File: config.mk
export PLATFORM = asap7
export DESIGN_NAME = pc_fetch_unit
export DESIGN_NICKNAME = d
export VERILOG_FILES = /design/src/rtl/pc_fetch_unit.sv
export SDC_FILE = /design/constraint.sdc
export NUM_CORES = 1
export LEC_CHECK = 0
export BUFFER_PORTS_ARGS = -buffer_cell BUFx2_ASAP7_75t_R
export CELL_PAD_IN_SITES_DETAIL_PLACEMENT = 1
export CELL_PAD_IN_SITES_GLOBAL_PLACEMENT = 1
export CORE_MARGIN = 1.2
export CORE_UTILIZATION = 38
export CORNER = BC
export CTS_BUF_LIST = BUFx16f_ASAP7_75t_R
export DETAILED_ROUTE_END_ITERATION = 7
export HOLD_SLACK_MARGIN = 12.0
export PLACE_DENSITY = 0.86
export SYNTH_ARGS = -nofsm -noshare
export SYNTH_HDL_FRONTEND = slang
export SYNTH_SLANG_ARGS = --single-unit
File: constraint.sdc
# times in ps, capacitances in fF
create_clock -name clk -period 340 [get_ports clk]
set_clock_uncertainty 15 [all_clocks]
set_input_delay 68 -clock clk [delete_from_list [all_inputs] [get_ports clk]]
set_output_delay 68 -clock clk [all_outputs]
set_load 5 [all_outputs]
File: src/rtl/pc_fetch_unit.sv
// PC register and instruction fetch stage: issues imem fetches for pc and presents each word to decode.
// Optional ALIGN_CHECK_EN: a misaligned pc raises if_adel with NOP_INSTR instead of fetching.
module pc_fetch_unit #(
    parameter logic [31:0] RESET_PC  = 32'h0000_3000,
    parameter logic [31:0] NOP_INSTR = 32'h0000_0000
) (
    input  logic        clk,
    input  logic        rst_n,
    input  logic [31:0] npc,
    output logic [31:0] npc4,
    output logic [31:0] pc,
    input  logic        flush,
    input  logic [31:0] flush_pc,
    output logic        imem_req,
    output logic [31:0] imem_addr,
    input  logic        imem_ack,
    input  logic [31:0] imem_rdata,
    output logic        if_valid,
    input  logic        if_ready,
    output logic [31:0] if_pc,
    output logic [31:0] if_instr,
    output logic        if_adel
);

    localparam int unsigned XLEN = 32;

`ifdef ALIGN_CHECK_EN
    localparam bit ALIGN_CHK = 1'b1;
`else
    localparam bit ALIGN_CHK = 1'b0;
`endif

    typedef enum logic [1:0] {
        S_FETCH   = 2'd0,
        S_HOLD    = 2'd1,
        S_DISCARD = 2'd2
    } state_e;

    state_e            state_q, state_d;
    logic [XLEN-1:0]   pc_q, pc_d;
    logic              req_q, req_d;
    logic [XLEN-1:0]   addr_q, addr_d;
    logic              valid_q, valid_d;
    logic [XLEN-1:0]   if_pc_q, if_pc_d;
    logic [XLEN-1:0]   instr_q, instr_d;
    logic              adel_q, adel_d;
    logic              misal_q_c, misal_d_c, fetch_ack_c;

    assign misal_q_c   = ALIGN_CHK && (pc_q[1:0] != 2'b00);
    assign misal_d_c   = ALIGN_CHK && (pc_d[1:0] != 2'b00);
    // An ack only counts against a request that is actually on the bus.
    assign fetch_ack_c = req_q && imem_ack;

    // Next-state and next-output computation.
    always_comb begin
        state_d = state_q;
        pc_d    = pc_q;
        req_d   = req_q;
        addr_d  = addr_q;
        valid_d = 1'b0;
        if_pc_d = if_pc_q;
        instr_d = instr_q;
        adel_d  = adel_q;

        unique case (state_q)
            S_FETCH: begin
                if (flush) begin
                    pc_d    = flush_pc;
                    state_d = (req_q && !imem_ack) ? S_DISCARD : S_FETCH;
                end else if (misal_q_c) begin
                    state_d = S_HOLD;
                    if_pc_d = pc_q;
                    instr_d = NOP_INSTR;
                    adel_d  = 1'b1;
                end else if (fetch_ack_c) begin
                    state_d = S_HOLD;
                    if_pc_d = pc_q;
                    instr_d = imem_rdata;
                    adel_d  = 1'b0;
                end
            end
            S_HOLD: begin
                // Flush kills the presented instruction even if decode accepts it.
                if (flush) begin
                    pc_d    = flush_pc;
                    state_d = S_FETCH;
                end else if (if_ready) begin
                    pc_d    = npc;
                    state_d = S_FETCH;
                end
            end
            S_DISCARD: begin
                if (flush) begin
                    pc_d = flush_pc;
                end
                if (imem_ack) begin
                    state_d = S_FETCH;
                end
            end
            default: begin
                state_d = S_FETCH;
            end
        endcase

        // Request and address are derived from where the FSM lands next.
        unique case (state_d)
            S_FETCH: begin
                req_d  = !misal_d_c;
                addr_d = pc_d;
            end
            S_DISCARD: begin
                req_d  = 1'b1;
            end
            default: begin
                req_d  = 1'b0;
            end
        endcase
        valid_d = (state_d == S_HOLD);
    end

    // State and registered outputs.
    always_ff @(posedge clk) begin
        if (!rst_n) begin
            state_q <= S_FETCH;
            pc_q    <= RESET_PC;
            req_q   <= 1'b0;
            addr_q  <= RESET_PC;
            valid_q <= 1'b0;
            if_pc_q <= '0;
            instr_q <= '0;
            adel_q  <= 1'b0;
        end else begin
            state_q <= state_d;
            pc_q    <= pc_d;
            req_q   <= req_d;
            addr_q  <= addr_d;
            valid_q <= valid_d;
            if_pc_q <= if_pc_d;
            instr_q <= instr_d;
            adel_q  <= adel_d;
        end
    end

    assign npc4      = pc_q + XLEN'(4);
    assign pc        = pc_q;
    assign imem_req  = req_q;
    assign imem_addr = addr_q;
    assign if_valid  = valid_q;
    assign if_pc     = if_pc_q;
    assign if_instr  = instr_q;
    assign if_adel   = ALIGN_CHK ? adel_q : 1'b0;

endmodule
==> results of run 1 <==
final cells by class:
class                           instances  area [um2]  area share
Clock buffer                           23        7.38      0.0625
Tie cell                                1      0.0437    0.000371
Clock inverter                          9        1.21      0.0103
Tap cell                              110        3.21      0.0272
Inverter                              135        5.90      0.0501
Timing Repair Buffer                  302        23.8       0.202
Multi-Input combinational cell        346        38.2       0.324
Sequential cell                       131        38.2       0.324
cell families (layout without fill, tap and decap cells):
family / Yosys count / count (layout) / share of synthesized area
compound gates: 173 / 173 / 0.245
other cells: 1 / 1 / 0.000510
flops: 131 / 131 / 0.445
simple gates: 152 / 152 / 0.158
xor+xnor: 21 / 21 / 0.0397
buf+inv: 184 / 469 / 0.112
power by group through the flow:
stage               Combinational (mW)  Sequential [mW]  Clock, mW
floorplan                        0.236            0.669          0
global placement                 0.334            0.669          0
detailed placement               0.336            0.670          0
CTS                              0.345            0.654      0.943
global route                     0.361            0.655      0.962
finish                           0.348            0.654      0.934
worst max-delay path: cells and delay by family (launching register included):
| kind | cells | cell delay, ps |
|---|---|---|
| simple gates | 4 | 144 |
| flops | 1 | 38 |
| buf+inv | 1 | 17 |
| xor+xnor | 1 | 17 |
worst min-delay path by stage:
stage          slack [ps]             to
2_1_floorplan          33  imem_addr[12]
3_3_place_gp           36  imem_addr[12]
3_5_place_dp           35  imem_addr[12]
4_1_cts                21         pc[13]
5_1_grt                27         pc[13]
6_report               27         pc[13]
flip-flops by register name, indices dropped and copies added (netlist names):
| register | cells |
|---|---|
| pc | 32 |
| imem_req | 1 |
| if_pc | 32 |
| if_instr | 32 |
| state_q | 2 |
| imem_addr | 32 |
metal layers:
| layer | part of all wire | vias up | global-route usage |
|---|---|---|---|
| M7 | 0 | - | 0 |
| M6 | 0 | 0 | 0 |
| M5 | 0.064 | 0 | 0.0377 |
| M4 | 0.11 | 161 | 0.0496 |
| M3 | 0.46 | 434 | 0.186 |
| M2 | 0.37 | 3731 | 0.194 |
| M1 | - | 2736 | - |
timing repair:
action / in CTS / in global routing
endpoints found under the hold margin: 0 / 0
cloned: 0 / 0
setup endpoints to repair: 16 / 13
pin swaps: 14 / 11
gates resized for setup: 27 / 8
setup buffers: 19 / 5
metrics by stage:
stage / std cells / area [um2] / TNS (ps) / utilization
after floorplan: 662 / 85.8 / 0 / -
after global placement: 1001 / 107 / 0 / 0.479
after detailed placement: 1001 / 107 / 0 / 0.479
after CTS: 1052 / 117 / -34.1 / 0.528
after global routing: 1057 / 118 / -118 / 0.531
final: 1057 / 118 / -42.3 / 0.531
cell usage in the layout, fill, tap and decap left out, types with 2 or more instances in the layout:
| cell type | instances |
|---|---|
| OR2x2 | 37 |
| AOI221x1 | 2 |
| BUFx6f | 11 |
| XNOR2x2 | 17 |
| NOR2x1 | 3 |
| AO222x2 | 29 |
| NAND2x1 | 37 |
| DFFHQNx2 | 3 |
| OA211x2 | 66 |
| INVx1 | 136 |
| AND3x1 | 4 |
| DFFHQNx1 | 128 |
| INVx6 | 2 |
| XNOR2x1 | 3 |
| AO21x1 | 5 |
| OR5x1 | 2 |
| OR4x1 | 8 |
| AOI21x1 | 2 |
| BUFx2 | 249 |
| BUFx16f | 23 |
| AND4x1 | 4 |
| AND2x2 | 40 |
| OAI21x1 | 7 |
| OA21x2 | 62 |
| BUFx3 | 41 |
| INVx2 | 2 |
| OR3x1 | 14 |
| CKINVDCx5p33 | 2 |
==> flow_metrics.tcl, run 1 <==
set metrics [dict create \
    synth_top_area_cell "DFFHQNx1" \
    critPathRequiredTime_ps 257 \
    dr.pass1.iters 4 \
    vias 7062 \
    globalRouteOverflowTotal 0 \
    fillers 1541 \
    pwr-share-clk 0.483 \
    routedWlPerCell_um 2.28 \
    clock-root-buffer "BUFx16f" \
    port_buffers 262 \
    comb_power_share 0.180 \
    ys_seq_elements 131 \
    report.final.setup_viol 9 \
    areaGrowthSynthToFinish_pct 37.4 \
    drt_iter0_drc 166 \
    r2r-end "imem_addr[12]" \
    synth_most_common_cell "INVx1" \
    die_area_um2 304 \
    hold_ws_ps 27.2 \
    pre_cts_slack_ps 15.5 \
    cts.sinks 131 \
    start_kind "flop" \
    holdCritStartpoint "npc[13]" \
    worst_slew_pin_slew_ps 206 \
    cts_made_buffers 17 \
    synth_common_cells "INVx1 (135), DFFHQNx1 (131), OA211x2 (66)" \
    critical_path.startpoint "pc[4]" \
    endpoint_kind "primary output" \
    holdBufCountCts 0 \
    grt_pass1_wl_um 3660 \
    fp-row-count 55 \
    outcome "finished, violations left" \
    path_clk_slew_ps 9 \
    syn-instance-count 662 \
    n_antenna_cell 0 \
    maxCapViolCount 0 \
    grtUsageTotal 0.0953 \
    synth_flop_cell "DFFHQNx1" \
    ir_drop_uv 6330 \
    synth_area_um2 85.8 \
    crit_chain "OR5x2, OR4x1, OR3x2, OR4x1, XNOR2x1, BUFx3" \
    synth.yosys.seq_area_share 0.445 \
    hpwl_um 1740 \
    intPower_mw 1.42 \
    p_switching_uw 512 \
    vias_per_cell 6.68 \
    die_h_um 17.4 \
    clockBufferDepth 2 \
    reg2reg_slack_ps 87 \
    whs_path_depth 3 \
    seqPwrFrac 0.338 \
    reg2regPathDepth 6 \
    nets 1035 \
    fin_ws_ps -9.32 \
    cellPowerDensity_nw_per_um2 16400 \
    synth_top_area_share 0.445 \
    crit_end "npc4[29]" \
    crit_type "reg -> out" \
    wl_m2_um 886 \
    grt_setup_unrepaired "true" \
    drcViolationCount 0 \
    grt_max_degree 133 \
    crit_slowest_cell "OR5x2" \
    gp_congestion 0.555 \
    htree_levels 4 \
    cts_tree "built" \
    timing.rr.start "state_q[0]" \
    fp.coreArea_um2 222 \
    wl_m4_um 261 \
    totalWireLength_um 2410 \
    critical_path_arrival_ps 266 \
    yosysWarnings 1 \
    relSlewSlack 0.357 \
    cpMostUsedCell "OR4x1" \
    min_path_type "in -> reg" \
    critPathMaxStageDelay_ps 45 \
    start_util 0.386 \
    clkLatencyLatePin_ps 47 \
    drv_slew 0 \
    total_power_mw 1.94 \
    ant_nets 0 \
    fin_crit_ps 349 \
    fp.dieW_um 17.4 \
    syn_nets 763 \
    syn_area_per_cell_um2 0.130 \
    finalHoldViolations 0 \
    synthTopCellsByArea "DFFHQNx1 (45%), OA211x2 (9.0%), OA21x2 (7.4%), INVx1 (6.9%), AO222x2 (5.9%)" \
    wl_m3_um 1100 \
    p_leak_nw 81.8 \
    ys_types 27 \
    power.share.switching 0.264 \
    grt_pass1_vias 6769 \
    violations "negative setup slack" \
    path_max_fanout 6 \
    io_pins 264 \
    final_layout_size_suffix_gt1_frac 0.624 \
    clock.fmax_ghz 2.86 \
    fin_crit_sh 1.03 \
    synth-async-reset-ratio 0 \
]
Power figures use the tool's default switching activity.
==> run 2, diff against run 1 <==
--- a/config.mk
+++ b/config.mk
@@ -8,13 +8,13 @@
 export BUFFER_PORTS_ARGS = -buffer_cell BUFx2_ASAP7_75t_R
 export CELL_PAD_IN_SITES_DETAIL_PLACEMENT = 1
 export CELL_PAD_IN_SITES_GLOBAL_PLACEMENT = 1
-export CORE_MARGIN = 1.2
 export CORE_UTILIZATION = 38
 export CORNER = BC
 export CTS_BUF_LIST = BUFx16f_ASAP7_75t_R
 export DETAILED_ROUTE_END_ITERATION = 7
 export HOLD_SLACK_MARGIN = 12.0
 export PLACE_DENSITY = 0.86
+export RECOVER_POWER = 25
 export SYNTH_ARGS = -nofsm -noshare
 export SYNTH_HDL_FRONTEND = slang
 export SYNTH_SLANG_ARGS = --single-unit
==> run 2 against run 1 <==
The flow finishes with violations (max-slew violations, negative setup slack). Global-route usage grew 0.12 points. Utilization shrank 0.25 points. Setup slack gained 0.45 ps. Non-clock buffer count shrank 4. Wire length shrank 2.9%. Critical path type unchanged. Critical endpoint unchanged. Largest power group unchanged. Highest routed layer unchanged.
==> flow_metrics.tcl, run 2 (synthesis results as in run 1) <==
set metrics [dict create \
    report.final.setup_viol 6 \
    wl_m4_um 255 \
    endpoint_kind "primary output" \
    fin_ws_ps -8.87 \
    start_kind "flop" \
    cellPowerDensity_nw_per_um2 16700 \
    path_max_fanout 6 \
    relSlewSlack -0.0406 \
    outcome "finished, violations left" \
    design_area_um2 117 \
    fin_crit_sh 1.03 \
    crit_family "simple AND/OR/NAND/NOR gates" \
    die_area_um2 290 \
    io_pins 264 \
    areaGrowthSynthToFinish_pct 36.8 \
    ant_nets 0 \
    multiInputGateArea_um2 38.2 \
    port_buffers 262 \
    final_layout_size_suffix_gt1_frac 0.620 \
    start_util 0.386 \
    vias 6968 \
    top_layer "M5" \
    pre_cts_slack_ps 7.96 \
    htree_levels 4 \
    grt_setup_unrepaired "true" \
    clockBufferDepth 2 \
    fin_crit_ps 349 \
    fp.dieW_um 17.0 \
    totalWireLength_um 2340 \
    hpwl_um 1730 \
    wl_m2_um 872 \
    n_antenna_cell 0 \
    wl_m3_um 1060 \
    grtUsageTotal 0.0965 \
    routedWlPerCell_um 2.22 \
    clock.fmax_ghz 2.87 \
    min_path_type "in -> reg" \
    crit_end "npc4[29]" \
    nets 1031 \
    grt_pass1_vias 6868 \
    drv_slew 26 \
    timing.rr.start "state_q[0]" \
    crit_cells 6 \
    cts_made_buffers 17 \
    fp-row-count 55 \
    critPathRequiredTime_ps 257 \
    crit_slowest_cell "DFFHQNx1" \
    crit_buf_inv 1 \
    fp.coreArea_um2 222 \
    violations "max-slew violations, negative setup slack" \
    gp_congestion 0.559 \
    layout_common_cells "BUFx2 (250), INVx1 (136), DFFHQNx1 (131), OA211x2 (66), OA21x2 (62)" \
    finalHoldViolations 0 \
    critical_path_arrival_ps 266 \
    dr.pass1.iters 4 \
    fillers 1561 \
    reg2reg_slack_ps 11 \
    globalRouteOverflowTotal 0 \
    holdBufCountCts 0 \
    cts_tree "built" \
    drcViolationCount 0 \
    reg2regPathDepth 4 \
    clock-root-buffer "BUFx16f" \
    vias_per_cell 6.62 \
    grt_max_degree 94 \
    critical_path.startpoint "pc[18]" \
    layout_commonest_cell "BUFx2" \
    cts.sinks 131 \
    grt_pass1_wl_um 3550 \
    maxCapViolCount 0 \
    ir_drop_uv 6990 \
    crit_chain "OR4x1, OR3x1, OR3x2, OR4x1, XNOR2x1, BUFx3" \
    critPathMaxStageDelay_ps 49 \
    seq_area_um2 38.2 \
    cpMostUsedCell "OR4x1" \
    clkLatencyLatePin_ps 49 \
    worst_slew_pin_slew_ps 333 \
    r2r-end "if_pc[11]" \
    p_leak_nw 81.4 \
    die_h_um 17.0 \
    crit_type "reg -> out" \
    postPlaceCellArea_um2 107 \
    drt_iter0_drc 143 \
    path_clk_slew_ps 10 \
]
[run 2: changes by cell type in the layout (fill, tap and decap cells not counted), sizes merged]
cell,previous run,this run
CKINVDC,2,1
BUF,325,322
[run 2: where the power goes]
group	internal (mW)	total, mW	switching [mW]
clock	0.655	0.963	0.307
sequential	0.636	0.654	0.0186
combinational	0.157	0.345	0.188
total	1.45	1.96	0.514
[run 2: layer usage]
| metal | vias to the layer above | track usage |
|---|---|---|
| M1 | 2728 | - |
| M2 | 3656 | 0.204 |
| M3 | 416 | 0.184 |
| M4 | 168 | 0.0501 |
| M5 | 0 | 0.0372 |
| M6 | 0 | 0 |
| M7 | - | 0 |
[run 2: layout make-up]
class / count / area share
flip-flops and latches: 131 / 0.325
inverters: 135 / 0.0503
repair buffers: 298 / 0.198
multi-input cells: 346 / 0.325
clock buffers: 24 / 0.0656
clock inverters: 8 / 0.00795
well taps: 110 / 0.0273
tie cells: 1 / 0.000373
[run 2: worst min path at each step]
stage,from,end,slack [ps],cells past startpoint
3_5_place_dp,imem_addr[12],imem_addr[12],35,2
6_report,npc[13],pc[13],26,3
3_3_place_gp,imem_addr[12],imem_addr[12],35,2
5_1_grt,npc[13],pc[13],26,3
4_1_cts,npc[13],pc[13],26,3
2_1_floorplan,imem_addr[12],imem_addr[12],33,2
[run 2: through the flow]
stage                     cells  setup TNS (ps)  hold slack (ps)   util  power, mW
after floorplan             662               0             33.3      -      0.905
after global placement     1004               0             34.8  0.480       1.00
after detailed placement   1004               0             34.7  0.480       1.01
after CTS                  1050           -44.3             26.4  0.526       1.97
after global routing       1053            -122             26.4  0.529       2.00
final                      1053           -33.2             26.2  0.529       1.96
[run 2: repair_timing]
item                                    4_1_cts  5_1_grt
cloned                                        0        0
endpoints found under the setup margin       15       12
pin swaps                                    10       10
gates resized for setup                      18       18
setup buffers                                14        3
hold endpoints to repair                      0        0
[run 2: tightest hold or removal path, cell delays in order]
cell      delay, ps
BUFx2            11
AOI221x1         12
NAND2x1           7
